**config.mk**
```make
export PLATFORM = asap7
export DESIGN_NAME = detect_scheduler
export DESIGN_NICKNAME = d
export VERILOG_FILES = /design/src/rtl/detect_scheduler.sv
export SDC_FILE = /design/constraint.sdc
export NUM_CORES = 1
export LEC_CHECK = 0
export BUFFER_PORTS_ARGS = -buffer_cell BUFx2_ASAP7_75t_R
export CAP_MARGIN = 0
export CELL_PAD_IN_SITES_DETAIL_PLACEMENT = 1
export CELL_PAD_IN_SITES_GLOBAL_PLACEMENT = 1
export CORE_MARGIN = 1
export CORE_UTILIZATION = 52
export CORNER = BC
export CTS_CLUSTER_DIAMETER = 40
export CTS_CLUSTER_SIZE = 30
export DETAILED_ROUTE_END_ITERATION = 7
export PLACE_DENSITY_LB_ADDON = 0.08
export SYNTH_ARGS = -nofsm -noshare
export SYNTH_HDL_FRONTEND = slang
export SYNTH_SLANG_ARGS = --single-unit
```
**constraint.sdc**
```tcl
# times in ps, capacitances in fF
create_clock -name clk -period 770 [get_ports clk]
set_clock_uncertainty 20 [all_clocks]
set_input_delay 231 -clock clk [delete_from_list [all_inputs] [get_ports clk]]
set_output_delay 231 -clock clk [all_outputs]
set_load 10 [all_outputs]
```
**src/rtl/detect_scheduler.sv**
```systemverilog
// detect_scheduler
//   Round-robin time-shares one Mealy "11" detector among four serial
//   requesters. Each requester keeps its own 1-bit context (last bit seen)
//   and a saturating detection counter, so a pattern split across two
//   grants is still detected.
//
// Ports
//   clk, reset        : clock, asynchronous active-high reset
//   req[3:0]          : per-requester request for the detector
//   din[3:0]          : per-requester serial bit (used only while granted)
//   clr[3:0]          : synchronous clear of requester i's context and counter
//   cnt_sel[1:0]      : selects the counter shown on cnt_out
//   gnt[3:0]          : registered one-hot grant (or zero)
//   busy              : |gnt
//   det               : combinational detect pulse for the granted requester
//   det_id[1:0]       : index of the granted requester
//   cnt_out[CNT_W-1:0]: counter selected by cnt_sel

// Per-requester context bit and saturating detection counter.
module detect_lane #(
  parameter int CNT_W = 8
) (
  input  logic             clk,
  input  logic             reset,
  input  logic             consume,
  input  logic             din,
  input  logic             clr,
  input  logic             inc,
  output logic             ctx,
  output logic [CNT_W-1:0] cnt
);
  logic             ctx_q, ctx_d;
  logic [CNT_W-1:0] cnt_q, cnt_d;

  // clr wins over a same-cycle consume or increment
  always_comb begin
    ctx_d = ctx_q;
    cnt_d = cnt_q;
    if (clr) begin
      ctx_d = 1'b0;
      cnt_d = '0;
    end else begin
      if (consume) ctx_d = din;
      if (inc && (cnt_q != {CNT_W{1'b1}})) cnt_d = cnt_q + 1'b1;
    end
  end

  always_ff @(posedge clk or posedge reset) begin
    if (reset) begin
      ctx_q <= 1'b0;
      cnt_q <= '0;
    end else begin
      ctx_q <= ctx_d;
      cnt_q <= cnt_d;
    end
  end

  assign ctx = ctx_q;
  assign cnt = cnt_q;
endmodule

module detect_scheduler #(
  parameter int BURST = 4,
  parameter int CNT_W = 8
) (
  input  logic             clk,
  input  logic             reset,
  input  logic [3:0]       req,
  input  logic [3:0]       din,
  input  logic [3:0]       clr,
  input  logic [1:0]       cnt_sel,
  output logic [3:0]       gnt,
  output logic             busy,
  output logic             det,
  output logic [1:0]       det_id,
  output logic [CNT_W-1:0] cnt_out
);
  localparam int NUM_LANES = 4;
  localparam int BC_W      = 4;
  localparam logic [BC_W-1:0] LAST_BIT = BC_W'(BURST - 1);

  typedef enum logic {IDLE, RUN} state_t;

  state_t                state_q, state_d;
  logic [NUM_LANES-1:0]  gnt_q, gnt_d;
  logic [1:0]            gid_q, gid_d;
  logic [1:0]            ptr_q, ptr_d;
  logic [BC_W-1:0]       bitcnt_q, bitcnt_d;

  logic [NUM_LANES-1:0]             ctx_all;
  logic [NUM_LANES-1:0][CNT_W-1:0]  cnt_all;
  logic                             consume;
  logic [1:0]                       win;
  logic [1:0]                       idx;

  // A bit is consumed only while the granted requester still asks.
  assign consume = (state_q == RUN) && req[gid_q];
  assign det     = consume && ctx_all[gid_q] && din[gid_q];

  // Round-robin pick: scanning ptr+4 down to ptr+1 lets the closest
  // requester after ptr overwrite the others (ptr itself is searched last).
  always_comb begin
    win = ptr_q;
    idx = ptr_q;
    for (int k = NUM_LANES; k >= 1; k--) begin
      idx = ptr_q + 2'(k);
      if (req[idx]) win = idx;
    end
  end

  always_comb begin
    state_d  = state_q;
    gnt_d    = gnt_q;
    gid_d    = gid_q;
    ptr_d    = ptr_q;
    bitcnt_d = bitcnt_q;
    case (state_q)
      IDLE: begin
        gnt_d = '0;
        if (req != '0) begin
          state_d  = RUN;
          gnt_d    = NUM_LANES'(1) << win;
          gid_d    = win;
          bitcnt_d = '0;
        end
      end
      RUN: begin
        // Burst ends on a dropped request or on the last allowed bit;
        // IDLE is always visited so gnt drops for at least one cycle.
        if (!req[gid_q] || (bitcnt_q == LAST_BIT)) begin
          state_d = IDLE;
          gnt_d   = '0;
          ptr_d   = gid_q;
        end else begin
          bitcnt_d = bitcnt_q + 1'b1;
        end
      end
      default: begin
        state_d = IDLE;
        gnt_d   = '0;
      end
    endcase
  end

  always_ff @(posedge clk or posedge reset) begin
    if (reset) begin
      state_q  <= IDLE;
      gnt_q    <= '0;
      gid_q    <= 2'd0;
      ptr_q    <= 2'd3;
      bitcnt_q <= '0;
    end else begin
      state_q  <= state_d;
      gnt_q    <= gnt_d;
      gid_q    <= gid_d;
      ptr_q    <= ptr_d;
      bitcnt_q <= bitcnt_d;
    end
  end

  for (genvar i = 0; i < NUM_LANES; i++) begin : g_lane
    detect_lane #(.CNT_W(CNT_W)) u_lane (
      .clk     (clk),
      .reset   (reset),
      .consume (consume && (gid_q == 2'(i))),
      .din     (din[i]),
      .clr     (clr[i]),
      .inc     (det && (gid_q == 2'(i))),
      .ctx     (ctx_all[i]),
      .cnt     (cnt_all[i])
    );
  end

  assign gnt     = gnt_q;
  assign busy    = |gnt_q;
  assign det_id  = gid_q;
  assign cnt_out = cnt_all[cnt_sel];
endmodule

```
**asap7_excerpts/config.mk**
```make
# From asap7/config.mk (excerpt)
# The design's config.mk overrides what is set with ?=.
export DONT_USE_CELLS          = *x1p*_ASAP7* *xp*_ASAP7*
export DONT_USE_CELLS          += SDF* ICG*
export IO_PLACER_H             ?= M4
export IO_PLACER_V             ?= M5
export MIN_ROUTING_LAYER       ?= M2
export MIN_CLK_ROUTING_LAYER   ?= M4
export MAX_ROUTING_LAYER       ?= M7
```
**asap7_excerpts/tech.lef**
```lef
# From asap7/lef/asap7_tech_1x_201209.lef (excerpt)
LAYER M2
  TYPE ROUTING ;
  DIRECTION HORIZONTAL ;
  WIDTH 0.018 ;
  PITCH 0.045 0.036 ;
END M2
LAYER M3
  TYPE ROUTING ;
  DIRECTION VERTICAL ;
  PITCH 0.036 ;
  WIDTH 0.018 ;
END M3
LAYER M4
  TYPE ROUTING ;
  DIRECTION HORIZONTAL ;
  PITCH 0.048 ;
  WIDTH 0.024 ;
END M4
LAYER M5
  TYPE ROUTING ;
  DIRECTION VERTICAL ;
  PITCH 0.048 ;
  WIDTH 0.024 ;
END M5
LAYER M6
  TYPE ROUTING ;
  DIRECTION HORIZONTAL ;
  PITCH 0.064 ;
  WIDTH 0.032 ;
END M6
LAYER M7
  TYPE ROUTING ;
  DIRECTION VERTICAL ;
  PITCH 0.064 ;
  WIDTH 0.032 ;
  TYPE ROUTING ;
  DIRECTION VERTICAL ;
END M7
# From asap7/lef/asap7sc7p5t_28_R_1x_220121a.lef (excerpt)
SITE asap7sc7p5t
  CLASS CORE ;
  SIZE 0.054 BY 0.270 ;
END asap7sc7p5t
```
**asap7_excerpts/setRC.tcl**
```tcl
# From asap7/setRC.tcl (excerpt)
# kohm/um and fF/um, for estimates until the routed wires are extracted.
set_layer_rc -layer M2 -resistance 4.62311E-02 -capacitance 1.84542E-01
set_layer_rc -layer M3 -resistance 3.63251E-02 -capacitance 1.53955E-01
set_layer_rc -layer M4 -resistance 2.03083E-02 -capacitance 1.89434E-01
set_layer_rc -layer M5 -resistance 1.93005E-02 -capacitance 1.71593E-01
set_layer_rc -layer M6 -resistance 1.18619E-02 -capacitance 1.76146E-01
set_layer_rc -layer M7 -resistance 1.25311E-02 -capacitance 1.47030E-01
set_wire_rc -signal -resistance 3.23151E-02 -capacitance 1.73323E-01
set_wire_rc -clock -resistance 5.13971E-02 -capacitance 1.44549E-01
```
**asap7_excerpts/cells.lib**
```liberty
/* An excerpt, not the whole library; the values are those that the flow read. Cells: for some kinds
   of gate, the type with the most total area after synthesis of the first run. It also covers part
   of the worst setup path after synthesis of the first run. Delay tables are given for some arcs of
   that path. Further tables are examples, with their first few index points only. All files have
   the units and conditions of the first. Everything else is left out. */
/* asap7/lib/NLDM/asap7sc7p5t_INVBUF_RVT_FF_nldm_220122.lib.gz */
library (asap7sc7p5t_INVBUF_RVT_FF_nldm_211120) {
  delay_model : table_lookup;
  capacitive_load_unit (1,ff);
  leakage_power_unit : "1pW";
  time_unit : "1ps";
  voltage_unit : "1V";
  nom_temperature : 0;
  nom_voltage : 0.77;
  operating_conditions (PVT_0P77V_0C) {
    process : 1;
    temperature : 0;
    voltage : 0.77;
  }
  lu_table_template (delay_template_7x7_x1) {
    variable_1 : input_net_transition;
    variable_2 : total_output_net_capacitance;
  }
  cell (BUFx3_ASAP7_75t_R) {
    area : 0.08748;
    pin (Y) {
      direction : output;
      function : "A";
      timing () {
        related_pin : "A";
        timing_sense : positive_unate;
        timing_type : combinational;
        cell_rise (delay_template_7x7_x1) {
          index_1 ("5, 10, 20, 40, 80, 160, 320");
          index_2 ("1.44, 2.88, 5.76, 11.52, 23.04, 46.08, 92.16");
          values ( \
            "11.5991, 13.2707, 16.1685, 21.4832, 31.7658, 52.1587, 92.8633", \
            "13.1278, 14.7776, 17.6644, 22.9715, 33.2555, 53.6453, 94.3518", \
            "15.8255, 17.495, 20.3944, 25.6585, 35.9459, 56.3511, 97.0527", \
            "19.397, 21.1285, 24.0605, 29.4169, 39.6587, 60.0748, 100.767", \
            "24.01, 25.8579, 28.8689, 34.2457, 44.549, 64.9698, 105.804", \
            "29.7434, 31.8028, 35.0564, 40.4207, 50.6544, 71.1613, 111.883", \
            "36.184, 38.5544, 42.1955, 48.0169, 58.3653, 78.6883, 119.356" \
          );
        }
      }
    }
    pin (A) {
      direction : input;
      capacitance : 0.693513;
    }
  }
}
/* asap7/lib/NLDM/asap7sc7p5t_OA_RVT_FF_nldm_211120.lib.gz */
library (asap7sc7p5t_OA_RVT_FF_nldm_211120) {
  cell (OA211x2_ASAP7_75t_R) {
    area : 0.11664;
    leakage_power () {
      value : 109.87;
    }
    pin (Y) {
      direction : output;
      function : "(A1 * B * C) + (A2 * B * C)";
    }
    pin (A1) {
      direction : input;
      capacitance : 0.541166;
    }
    pin (A2) {
      direction : input;
      capacitance : 0.570419;
    }
    pin (B) {
      direction : input;
      capacitance : 0.437017;
    }
    pin (C) {
      direction : input;
      capacitance : 0.447261;
    }
  }
}
/* asap7/lib/NLDM/asap7sc7p5t_SIMPLE_RVT_FF_nldm_211120.lib.gz */
library (asap7sc7p5t_SIMPLE_RVT_FF_nldm_250407) {
  lu_table_template (delay_template_7x7) {
    variable_1 : input_net_transition;
    variable_2 : total_output_net_capacitance;
  }
  cell (NAND2x1_ASAP7_75t_R) {
    area : 0.08748;
    cell_leakage_power : 73.0228;
    leakage_power () {
      value : 73.0228;
    }
    pin (Y) {
      direction : output;
      function : "(!A) + (!B)";
    }
    pin (A) {
      direction : input;
      capacitance : 1.07898;
    }
    pin (B) {
      direction : input;
      capacitance : 1.08055;
    }
  }
  cell (NOR2x1_ASAP7_75t_R) {
    area : 0.08748;
    pin (Y) {
      direction : output;
      function : "(!A * !B)";
      timing () {
        related_pin : "B";
        timing_sense : negative_unate;
        timing_type : combinational;
        cell_fall (delay_template_7x7) {
          index_1 ("5, 10, 20, 40, 80, 160, 320");
          index_2 ("0.72, 1.44, 2.88, 5.76, 11.52, 23.04, 46.08");
          values ( \
            "5.76459, 7.58798, 11.061, 17.8188, 31.1867, 57.8425, 111.108", \
            "7.09374, 9.07232, 12.5792, 19.3799, 32.7821, 59.4597, 112.744", \
            "8.81029, 11.4265, 15.6103, 22.5113, 35.9617, 62.696, 115.993", \
            "11.1162, 14.5169, 20.0074, 28.5541, 42.3803, 69.1332, 122.453", \
            "14.1667, 18.6409, 25.8586, 37.1815, 54.4579, 82.1005, 135.469", \
            "18.2503, 24.149, 33.5791, 48.4299, 71.3225, 106.142, 161.47", \
            "23.5388, 31.4111, 43.8414, 63.4648, 93.5587, 139.744, 209.659" \
          );
        }
      }
    }
    pin (A) {
      direction : input;
      capacitance : 1.08944;
    }
    pin (B) {
      direction : input;
      capacitance : 1.10419;
    }
  }
  cell (OR3x1_ASAP7_75t_R) {
    area : 0.08748;
    pin (Y) {
      direction : output;
      function : "(A) + (B) + (C)";
      timing () {
        related_pin : "C";
        timing_sense : positive_unate;
        timing_type : combinational;
        cell_fall (delay_template_7x7) {
          index_1 ("5, 10, 20, 40, 80, 160, 320");
          index_2 ("0.72, 1.44, 2.88, 5.76, 11.52, 23.04, 46.08");
          values ( \
            "19.7481, 22.3152, 26.5745, 33.9556, 47.627, 74.3527, 127.546", \
            "20.6325, 23.1986, 27.4568, 34.8433, 48.5186, 75.2448, 128.466", \
            "22.3352, 24.8895, 29.1497, 36.5426, 50.231, 76.9363, 130.167", \
            "24.8863, 27.5249, 31.9081, 39.4055, 53.1461, 79.8719, 133.097", \
            "28.8688, 31.6153, 36.1276, 43.787, 57.6517, 84.5071, 137.781", \
            "35.5537, 38.5003, 43.2339, 51.0964, 65.1403, 92.0723, 145.468", \
            "46.9844, 50.262, 55.4162, 63.687, 78.1133, 105.19, 158.615" \
          );
        }
      }
    }
    pin (A) {
      direction : input;
      capacitance : 0.653695;
    }
    pin (B) {
      direction : input;
      capacitance : 0.613187;
    }
    pin (C) {
      direction : input;
      capacitance : 0.646268;
    }
  }
}
/* asap7/lib/NLDM/asap7sc7p5t_SEQ_RVT_FF_nldm_220123.lib */
library (asap7sc7p5t_SEQ_RVT_FF_nldm_220123) {
  power_lut_template (passive_power_template_7x1) {
    variable_1 : input_transition_time;
  }
  cell (DFFASRHQNx1_ASAP7_75t_R) {
    area : 0.37908;
    leakage_power () {
      value : 190.671;
    }
    pin (QN) {
      direction : output;
      function : "IQN";
    }
    pin (CLK) {
      direction : input;
      capacitance : 0.503152;
      internal_power () {
        when : "(!D * !RESETN * !SETN * !QN)";
        rise_power (passive_power_template_7x1) {
          index_1 ("5, 10");
          values ( \
            "0.3345, 0.32966" \
          );
        }
      }
    }
    pin (D) {
      direction : input;
      capacitance : 0.623429;
    }
    pin (RESETN) {
      direction : input;
      capacitance : 0.802909;
    }
    pin (SETN) {
      direction : input;
      capacitance : 1.16446;
    }
    ff (IQN,IQNN) {
      clear : "!SETN";
      clocked_on : "CLK";
      next_state : "!D";
      preset : "!RESETN";
    }
  }
}
```
Yosys cells after proc, flatten, opt, wreduce, memory -nomap -nowiden
Index checks and enable logic that the tools add are counted.
{"block": "classes", "n_mux": 42, "n_lt_le_gt_ge": 5, "add_sub_neg": 8, "shift": 1, "n_eq_ne": 11, "reduce_logical": 31, "bitwise": 1}
{"cell": "$mux 8", "n": 9}
{"cell": "$add 8x1->8 const B", "n": 4}
{"cell": "$ne 8x8->1 const B", "n": 4}
{"cell": "$bmux 8 s2", "n": 1}
{"cell": "$mux 1", "n": 16}
{"cell": "$mux 4", "n": 4}
{"cell": "$pmux 4 s2", "n": 2}
{"cell": "$reduce_bool 2->1", "n": 8}
{"cell": "$logic_and 1x1->1", "n": 15}
{"cell": "$lt 2x3->1 const B", "n": 5}
{"cell": "$bmux 1 s2", "n": 6}
{"cell": "$mux 2", "n": 3}
{"cell": "$reduce_and 2->1", "n": 3}
{"cell": "$add 2x2->2 const B", "n": 2}
{"cell": "$add 4x1->4 const B", "n": 1}
{"cell": "$eq 2x2->1 const B", "n": 2}
{"cell": "$eq 4x2->1 const B", "n": 1}
{"cell": "$ne 2x2->1 const B", "n": 2}
{"cell": "$reduce_bool 4->1", "n": 1}
{"cell": "$reduce_or 4->1", "n": 1}
{"cell": "$shl 1x2->4 const A", "n": 1}
{"cell": "$add 2x1->2 const B", "n": 1}
{"cell": "$eq 2x1->1 const B", "n": 1}
{"cell": "$logic_not 2->1", "n": 1}
{"cell": "other kinds (5)", "n": 5}
{"block": "word_totals", "elab_cells": 112, "output_inout_bits": 16, "inputBits": 16, "register_bits": 49}

Longest topological paths before layout
Gate-level depths: netlist of the first run.
{"block": "logic_depth", "depth_word": 9, "depth_mapped": 8, "mapped_depth_nobuf": 6}

By module
A second synthesis of the first run with hierarchy kept.
{"block": "hier_totals", "cells_unflattened": 372, "area_unflattened_um2": 47.458}
{"module": "detect_lane", "area_each_um2": 7.144, "seq_area_each_um2": 3.412, "n_inst": 4, "cells_per_inst": 50}
{"module": "detect_scheduler", "area_each_um2": 18.881, "seq_area_each_um2": 4.928, "n_inst": 1, "cells_per_inst": 172}

Least setup slack after synthesis of the first run
No wires, ideal clock.
{"block": "synth_path", "kind": "input port to output port", "startpoint": "in din[3]", "endpoint": "out det", "cell_stages": 5, "required_time_ps": 519.0, "path_buffers": 1, "setup_slack_ps": 166.6, "t_arrival_ps": 352.4, "cell_sequence": "AND3x1 OR3x1 NAND2x1 BUFx3 NOR2x1"}
{"block": "synth_via", "elab_chain_cells": 3}
{"element": "start, declared", "line_no": "69", "rtl": "input logic [3:0] din,"}
{"element": "$bmux 1 s2", "line_no": "98", "rtl": "assign det = consume && ctx_all[gid_q] && din[gid_q];"}
{"element": "$mux 1 (implied by the code)", "line_no": "98"}
{"element": "$logic_and 1x1->1", "line_no": "98"}
{"element": "end, declared", "line_no": "74", "rtl": "output logic det,"}
Every way passes these cells. The select of a mux whose other input is x is not followed.

Worst setup path after layout of the first run
Ends and elaborated chain as after synthesis.

Cells and area after synthesis of the first run, for the excerpt's cell types
{"cell_type": "DFFASRHQNx1", "n": 49, "total_area_um2": 18.575}
{"cell_type": "NAND2x1", "n": 29, "total_area_um2": 2.537}
{"cell_type": "OA211x2", "n": 19, "total_area_um2": 2.216}
{"cell_type": "OR3x1", "n": 15, "total_area_um2": 1.312}
{"cell_type": "NOR2x1", "n": 14, "total_area_um2": 1.225}
{"cell_type": "BUFx3", "n": 2, "total_area_um2": 0.175}
{"cell_type": "other types (33)", "n": 205, "total_area_um2": 18.867}
{"cell_type": "total", "n": 333, "total_area_um2": 44.906}

Cell delays on the worst setup path before layout of the first run
No wires, ideal clock.
{"block": "synth_launch", "kind": "input port to output port", "input_arrival_ps": 231.0}
{"cell_type": "AND3x1", "arc": "C to Y", "edge_in_out": "fall to fall", "input_transition_ps": 0.0, "fanout": 2, "output_load_fF": 2.00, "arc_delay_ps": 13.1}
{"cell_type": "OR3x1", "arc": "C to Y", "edge_in_out": "fall to fall", "input_transition_ps": 12.7, "fanout": 5, "output_load_fF": 3.42, "arc_delay_ps": 29.3}
{"cell_type": "NAND2x1", "arc": "A to Y", "edge_in_out": "fall to rise", "input_transition_ps": 21.5, "fanout": 6, "output_load_fF": 3.66, "arc_delay_ps": 21.3}
{"cell_type": "BUFx3", "arc": "A to Y", "edge_in_out": "rise to rise", "input_transition_ps": 28.9, "fanout": 10, "output_load_fF": 8.88, "arc_delay_ps": 24.9}
{"cell_type": "NOR2x1", "arc": "B to Y", "edge_in_out": "rise to fall", "input_transition_ps": 21.2, "fanout": 1, "output_load_fF": 10.00, "arc_delay_ps": 32.8}
{"block": "synth_path_end", "t_arrival_ps": 352.4, "required_time_ps": 519.0, "setup_slack_ps": 166.6}

==> flow_summary.yaml, run 1 <==
status:
  status: "finished, final reports clean"
clocking:
  postCtsSetupRepairBufs: 0
  path_clk_slew_ps: 32
  clk_path_buf_depth: 2
  hold_buffers: 0
  clkLatencyLatePin_ps: 43
  cts_resized: 0
  htree_levels: 2
  cts_tree: "done"
  clock-sinks: 49
  cts-root-buf: "BUFx2"
  cts_buffers: 5
routing:
  routed_wl_um: 916
  drt_pass1_iterations: 4
  drt-initial-drc-count: 110
  drc: 0
  viasPerCell: 6.92
  vias: 3309
  m2_length_um: 362
  routedWlPerCell_um: 1.92
  dr_wl_m3_um: 465
  ant_nets: 0
  wl_m4_um: 71
pwr:
  p_sw_mw: 0.161
  seqPwrFrac_pct: 32.7
  power.internal_mw: 0.154
  p_leak_nw: 24.0
  p_comb_share_pct: 52.0
  power.density_nw_per_um2: 6170
  ir_worst_vdd_mv: 1.44
  clock_power_share_pct: 15.3
  switching_share_pct: 51.1
layout:
  finalInstanceArea_um2: 50.9
  syn2layout_area_growth_pct: 13.4
  drive_above_1_share_pct: 25.4
  nets: 425
  final_cell_mix: "49 x DFFASRHQNx1, 49 x TIEHIx1, 46 x INVx1"
  diodes: 0
run:
  cap_violations: 0
sta:
  period_share_pct: 82.8
  post-route-min-period_ps: 637
  setup_tns_ps: 0
  setup_violations: 0
  grt_setup_unrepaired: "no"
  clock.fmax_ghz: 1.57
  max_slew_margin_pct: 64.0
  final_max_slew_viol_count: 0
  hold_viol_final: 0
  worstMarginPinSlew_ps: 115
critical_path:
  critPathLaunch: "din[3]"
  cp_max_fo: 15
  timing.rr.start: "det_id[0]"
  crit_path_end_kind: "output pin"
  r2r_slack_ps: 494
  r2r-end: "g_lane[2].u_lane.cnt[5]"
  path_class: "in -> out"
  cp.required_ps: 519
  worstSetupStartpointType: "input port"
  worst-endpoint-arrival_ps: 386
  rr_worst_depth: 6
floorplan:
  io_pins: 32
  num_rows: 34
  die_w_um: 11.3
  die_h_um: 11.3
  initial_core_util_pct: 53.0
  die_area_um2: 128
  core_um2: 84.8
yosys:
  syn_area_um2: 44.9
  ys_seq_area_share_pct: 41.4
  synth_flop_cell: "DFFASRHQNx1"
  synth.distinct_cells: 39
  synth-seq-cells: 49
  synth_cells: 333
  async_reset_ff_share_pct: 100
  yosysWarnings: 1
  syn_avg_cell_area_um2: 0.135
place:
  placed_area_um2: 50.2
  dp_hpwl_um: 710
  numPortBuffers: 31
  gp_congestion: 0.558
min_path:
  whs_endpoint: "gnt[3]"
  hold_path.class: "reg -> reg"
  hold_depth: 1
  hp-start: "gnt[3]"
global_route:
  grt-ovfl-total: 0
  grt_start_max_net_pins: 50
  grtUsageTotal_pct: 9.19
  grt_first_pass_wirelength_um: 1500
  grt_pass1_vias: 3192
## kinds of logic after synthesis
| logic type | after synthesis | share of synthesized area (%) |
|---|---|---|
| compound gates | 85 | 20.9 |
| xor+xnor | 5 | 1.79 |
| buf+inv | 59 | 7.37 |
| flops | 49 | 41.4 |
| other cells | 1 | 0.0974 |
| simple gates | 134 | 28.4 |
## final cells by class
| cell class | instances | area [um2] |
|---|---|---|
| sequential | 49 | 18.6 |
| clock buffer | 6 | 0.539 |
| timing repair buffer | 32 | 2.35 |
| clock inverter | 2 | 0.160 |
| tap | 68 | 1.98 |
| inverter | 48 | 2.22 |
| multi-input combinational | 224 | 23.0 |
| fill | 683 | 33.8 |
| tie | 49 | 2.14 |
## worst max-delay path, stage by stage
cell     delay, ps
BUFx2           12
AND3x1          17
OR3x1           30
NAND2x1         49
NOR2x1          15
BUFx2           28
## worst max-delay path by stage
stage,endpoint,depth (start not counted)
floorplan,det,5
global placement,det,6
detailed placement,det,6
CTS,det,6
global route,det,6
finish,det,6
## synth_stat cells (all sizes together), types with 3 or more instances
cell type	number	area, um2
BUF	11	1.09
XOR2	3	0.481
INV	48	2.22
NOR2	14	1.22
OR2	7	0.642
DFFASRHQN	49	18.6
AOI211	3	0.525
NAND2	30	2.68
OR5	8	0.933
AND4	6	0.612
OAI21	14	1.63
OR3	20	1.85
AND3	24	2.11
AOI21	5	0.583
NOR3	3	0.481
OA211	19	2.22
AO21	24	2.10
AND2	8	0.700
OR4	12	1.25
OA21	13	1.33
## metal layers
layer	part of all wire [%]	up-vias	GRT usage, %
M7	0	-	0
M6	0	0	0
M5	1.7	0	1.94
M4	7.8	22	2.16
M3	51	162	19.0
M2	40	1857	21.6
M1	-	1268	-
## sequential cells by signal, indices dropped and copies added (netlist names)
register,cells
bitcnt_q,4
state_q,1
gnt,4
det_id,2
g_lane.u_lane.cnt,32
g_lane.u_lane.ctx,4
ptr_q,2
## power groups by stage
stage / Combinational, mW / Clock [mW] / Sequential [mW]
2_1_floorplan: 0.155 / 0 / 0.0935
3_3_place_gp: 0.162 / 0 / 0.105
3_5_place_dp: 0.163 / 0 / 0.105
4_1_cts: 0.164 / 0.0495 / 0.103
5_1_grt: 0.170 / 0.0516 / 0.104
6_report: 0.164 / 0.0482 / 0.103
## stage by stage
stage | hold slack (ps) | std cells | setup WS (ps) | total power [mW] | utilization [%]
final | 22.3 | 478 | 133 | 0.315 | 60.1
after detailed placement | 21.7 | 470 | 134 | 0.268 | 59.3
after global routing | 24.1 | 478 | 127 | 0.326 | 60.1
after global placement | 21.9 | 470 | 135 | 0.266 | 59.3
after CTS | 22.0 | 478 | 134 | 0.316 | 60.1
after floorplan | 18.6 | 381 | 167 | 0.248 | -
(Power assumes the default switching activity.)
==> inputs of run 2 (changes only) <==
ABC_AREA = 1   (was unset)
CORE_UTILIZATION = 43   (was 52)
clock period = 520 ps   (was 770 ps; I/O delays follow)
==> flow_summary.yaml, run 2 <==
critical_path:
  path_class: "in -> out"
  worstSetupStartpointType: "input port"
  cp_slowest_stage_delay_ps: 41
  cp.required_ps: 344
  path_cells: "BUFx2, INVx1, AO21x1, AO21x1, NAND2x1, BUFx2"
  cp_max_fo: 17
  worst-endpoint-arrival_ps: 307
  cp_slowest_cell: "INVx1"
  crit_path_end_kind: "output pin"
  rr_worst_depth: 8
sta:
  max_slew_margin_pct: 60.1
  worstMarginPinSlew_ps: 128
  fin_ws_ps: 37.0
  clock.fmax_ghz: 2.07
  hold_viol_final: 0
  final_max_slew_viol_count: 0
  post-route-min-period_ps: 483
  period_share_pct: 92.9
  grt_setup_unrepaired: "no"
  setup_tns_ps: 0
  setup_violations: 0
min_path:
  hold_depth: 1
  hold_path.class: "reg -> reg"
layout:
  largest_reg_flops: 32
  finalInstanceArea_um2: 63.5
  fin_util_pct: 48.9
  mostFrequentLayoutCell: "INVx1"
  nets: 568
  syn2layout_area_growth_pct: 11.8
  drive_above_1_share_pct: 13.7
  nFillCells: 951
  final_cell_mix: "83 x INVx1, 75 x NAND2x1, 73 x NOR2x1"
  diodes: 0
floorplan:
  io_pins: 32
  die_w_um: 13.5
  die_area_um2: 182
  die_h_um: 13.5
  num_rows: 42
  core_um2: 130
  initial_core_util_pct: 43.8
clocking:
  hold_buffers: 0
  clkLatencyLatePin_ps: 45
  postCtsSetupRepairBufs: 0
  htree_levels: 2
  cts-root-buf: "BUFx4"
  clk_path_buf_depth: 2
  path_clk_slew_ps: 22
  cts_resized: 0
  cts_buffers: 5
  cts_tree: "done"
  clock-sinks: 49
pwr:
  p_sw_mw: 0.285
  power.density_nw_per_um2: 8630
  switching_share_pct: 52.0
  power.internal_mw: 0.263
  p_leak_nw: 30.2
  clock_power_share_pct: 18.2
  ir_worst_vdd_mv: 2.50
  seqPwrFrac_pct: 27.0
  p_comb_share_pct: 54.8
yosys:
  syn_area_um2: 56.8
  yosysWarnings: 1
  async_reset_ff_share_pct: 100
  syn_avg_cell_area_um2: 0.119
  synth_top_area_share_pct: 32.7
  synth-seq-cells: 49
  synth_cells: 477
  ys_seq_area_share_pct: 32.7
  yosysTopAreaCell: "DFFASRHQNx1"
  synthTopCellsByCount: "83 x INVx1, 75 x NAND2x1, 73 x NOR2x1, 49 x DFFASRHQNx1, 44 x AO21x1"
  synth_flop_cell: "DFFASRHQNx1"
  synth_most_common_cell: "INVx1"
  synth_area_leaders: "DFFASRHQNx1 33%, NAND2x1 12%, NOR2x1 11%, OAI21x1 8.0%, AO21x1 6.8%"
  synth.distinct_cells: 25
routing:
  routed_wl_um: 1140
  routedWlPerCell_um: 1.78
  drt-initial-drc-count: 53
  drt_pass1_iterations: 3
  viasPerCell: 6.16
  drc: 0
  vias: 3927
  ant_nets: 0
global_route:
  grtUsageTotal_pct: 8.14
  grt_first_pass_wirelength_um: 1890
  grt-ovfl-total: 0
  grt_start_max_net_pins: 50
  grt_pass1_vias: 3904
run:
  cap_violations: 0
place:
  pre_cts_ws_ps: 38.4
  dp_hpwl_um: 885
  numPortBuffers: 31
  gp_congestion: 0.535
  placed_area_um2: 62.5
status:
  status: "finished, final reports clean"
run 2: worst paths after layout:
kind | startpoint | to | slack (ps)
max in group asynchronous | reset | ptr_q[1] | 300
hold reg to reg | bitcnt_q[2] | bitcnt_q[2] | 23
min in group asynchronous | reset | bitcnt_q[1] | 121
setup / recovery | cnt_sel[0] | cnt_out[6] | 37
hold / removal | bitcnt_q[2] | bitcnt_q[2] | 23
setup reg to reg | det_id[0] | g_lane[2].u_lane.cnt[6] | 225
run 2: worst max-delay path: cells and delay by family:
kind            cells  cell delay, ps
compound gates      2              44
buf+inv             3              94
simple gates        1               9
run 2: cell families after synthesis:
group,after synthesis,synth area share (%)
flops,49,32.7
other cells,1,0.0770
xor+xnor,8,2.26
compound gates,118,21.8
buf+inv,98,8.90
simple gates,203,34.3
run 2: final cells by class:
type	count	area, um2	share of cell area (%)
Multi-Input combinational cell	329	33.1	52.2
Sequential cell	49	18.6	29.2
Inverter	86	3.83	6.03
Tap cell	84	2.45	3.85
Timing Repair Buffer	32	2.35	3.69
Tie cell	49	2.14	3.37
Clock buffer	8	1.05	1.65
run 2: through the flow:
step / hold WS (ps) / instances / power [mW]
2_1_floorplan: 20.5 / 525 / 0.430
3_3_place_gp: 22.5 / 629 / 0.451
3_5_place_dp: 22.1 / 629 / 0.455
4_1_cts: 23.1 / 637 / 0.555
5_1_grt: 25.7 / 637 / 0.573
6_report: 22.9 / 637 / 0.548
run 2: routing by layer:
layer | track usage (%) | wire length, um | up-vias
M7 | 0 | 0 | -
M6 | 0 | 0 | 0
M5 | 1.57 | 17 | 0
M4 | 2.19 | 53 | 14
M3 | 17.1 | 581 | 98
M2 | 18.6 | 483 | 2221
M1 | - | - | 1594
run 2: power groups by stage:
stage / sequential (mW) / combinational, mW / clock [mW]
floorplan: 0.130 / 0.300 / 0
global placement: 0.151 / 0.299 / 0
detailed placement: 0.152 / 0.303 / 0
CTS: 0.149 / 0.304 / 0.102
global route: 0.150 / 0.317 / 0.106
finish: 0.148 / 0.301 / 0.0995
==> inputs of run 3 (changes only) <==
CORE_ASPECT_RATIO = 2   (was unset)
==> flow_summary.yaml, run 3 (synthesized netlist as in run 2, its figures left out) <==
pwr:
  fin_total_pwr_mw: 0.530
  ir_worst_vdd_mv: 1.79
  power.density_nw_per_um2: 8240
  p_leak_nw: 29.9
critical_path:
  worstSetupStartpointType: "input port"
  cp_max_fo: 17
  r2r_slack_ps: 225
  crit_path_end_kind: "output pin"
  rr_worst_depth: 8
  cp.required_ps: 344
  critPathLaunch: "cnt_sel[0]"
  worst-endpoint-arrival_ps: 305
  critPathCapture: "cnt_out[4]"
  timing.rr.start: "det_id[0]"
  r2r-end: "g_lane[2].u_lane.cnt[4]"
  path_class: "in -> out"
routing:
  routedWlPerCell_um: 1.81
  ant_nets: 0
  drt_pass1_iterations: 4
  drt-initial-drc-count: 33
  drc: 0
  viasPerCell: 5.91
  vias: 3965
  routed_wl_um: 1220
sta:
  setup_violations: 0
  whs_ps: 23.8
  clock.fmax_ghz: 2.08
  period_share_pct: 92.5
  worstMarginPinSlew_ps: 127
  final_max_slew_viol_count: 0
  post-route-min-period_ps: 481
  hold_viol_final: 0
  grt_setup_unrepaired: "no"
  max_slew_margin_pct: 60.4
  setup_tns_ps: 0
  fin_ws_ps: 38.9
layout:
  finalInstanceArea_um2: 64.3
  drive_above_1_share_pct: 13.7
  diodes: 0
  largest_reg_flops: 32
  multiInputGateArea_um2: 33.1
  regArea_um2: 18.6
  mostFrequentLayoutCell: "INVx1"
  syn2layout_area_growth_pct: 13.1
  nFillCells: 984
  final_cell_mix: "83 x INVx1, 75 x NAND2x1, 73 x NOR2x1"
  nets: 568
place:
  pre_cts_ws_ps: 40.8
  gp_congestion: 0.542
  dp_hpwl_um: 996
  placed_area_um2: 63.5
  numPortBuffers: 31
clocking:
  cts_buffers: 5
  clock-sinks: 49
  cts_tree: "done"
  postCtsSetupRepairBufs: 0
  clk_path_buf_depth: 2
  cts_resized: 0
  hold_buffers: 0
  htree_levels: 2
  clkLatencyLatePin_ps: 44
  path_clk_slew_ps: 22
  cts-root-buf: "BUFx4"
floorplan:
  core_um2: 129
  die_h_um: 18.3
  die_area_um2: 185
  initial_core_util_pct: 44.0
  die_w_um: 10.1
  io_pins: 32
  num_rows: 59
run:
  cap_violations: 0
global_route:
  grt-ovfl-total: 0
  grt_start_max_net_pins: 50
  grt_pass1_vias: 4085
  grt_first_pass_wirelength_um: 1970
  grtUsageTotal_pct: 8.38
min_path:
  hold_path.class: "reg -> reg"
status:
  status: "finished, final reports clean"
[run 3: area by class of cell]
type / instances / area share, %
flip-flops and latches: 49 / 28.9
clock buffers: 7 / 1.02
repair buffers: 32 / 3.74
clock inverters: 1 / 0.136
well taps: 118 / 5.35
inverters: 86 / 5.97
multi-input cells: 329 / 51.6
tie cells: 49 / 3.33
[run 3: report_power, final]
group	internal, mW	switching (mW)	leakage, nW	total, mW
clock network	0.0294	0.0480	0.533	0.0774
logic	0.0972	0.207	24.4	0.304
registers	0.115	0.0337	5.00	0.148
total	0.241	0.289	29.9	0.530
[run 3: critical path, cell delays in order]
cell and delay [ps]:
BUFx2 26, INVx1 40, AO21x1 26, AO21x1 17
NAND2x1 8, BUFx2 26
[run 3: metrics by stage]
stage / instances / util [%]
finish: 671 / 49.8
global route: 671 / 49.8
CTS: 671 / 49.8
detailed placement: 663 / 49.2
global placement: 663 / 49.2
floorplan: 525 / -
[run 3: per-layer routing]
layer	vias up	global-route usage [%]	wire [um]	share of wire, %
M7	-	0	0	0
M6	0	0	0	0
M5	0	2.07	25	2.1
M4	17	1.59	60	4.9
M3	129	21.4	750	62
M2	2225	14.5	381	31
M1	1594	-	-	-
[run 3: how the worst min path moves through the flow]
stage / from / to / slack [ps] / cells past startpoint
2_1_floorplan: bitcnt_q[2] / bitcnt_q[2] / 20 / 1
3_3_place_gp: bitcnt_q[2] / bitcnt_q[2] / 23 / 1
3_5_place_dp: bitcnt_q[2] / bitcnt_q[2] / 24 / 1
4_1_cts: bitcnt_q[2] / bitcnt_q[2] / 24 / 1
5_1_grt: bitcnt_q[2] / bitcnt_q[2] / 26 / 1
6_report: bitcnt_q[2] / bitcnt_q[2] / 24 / 1
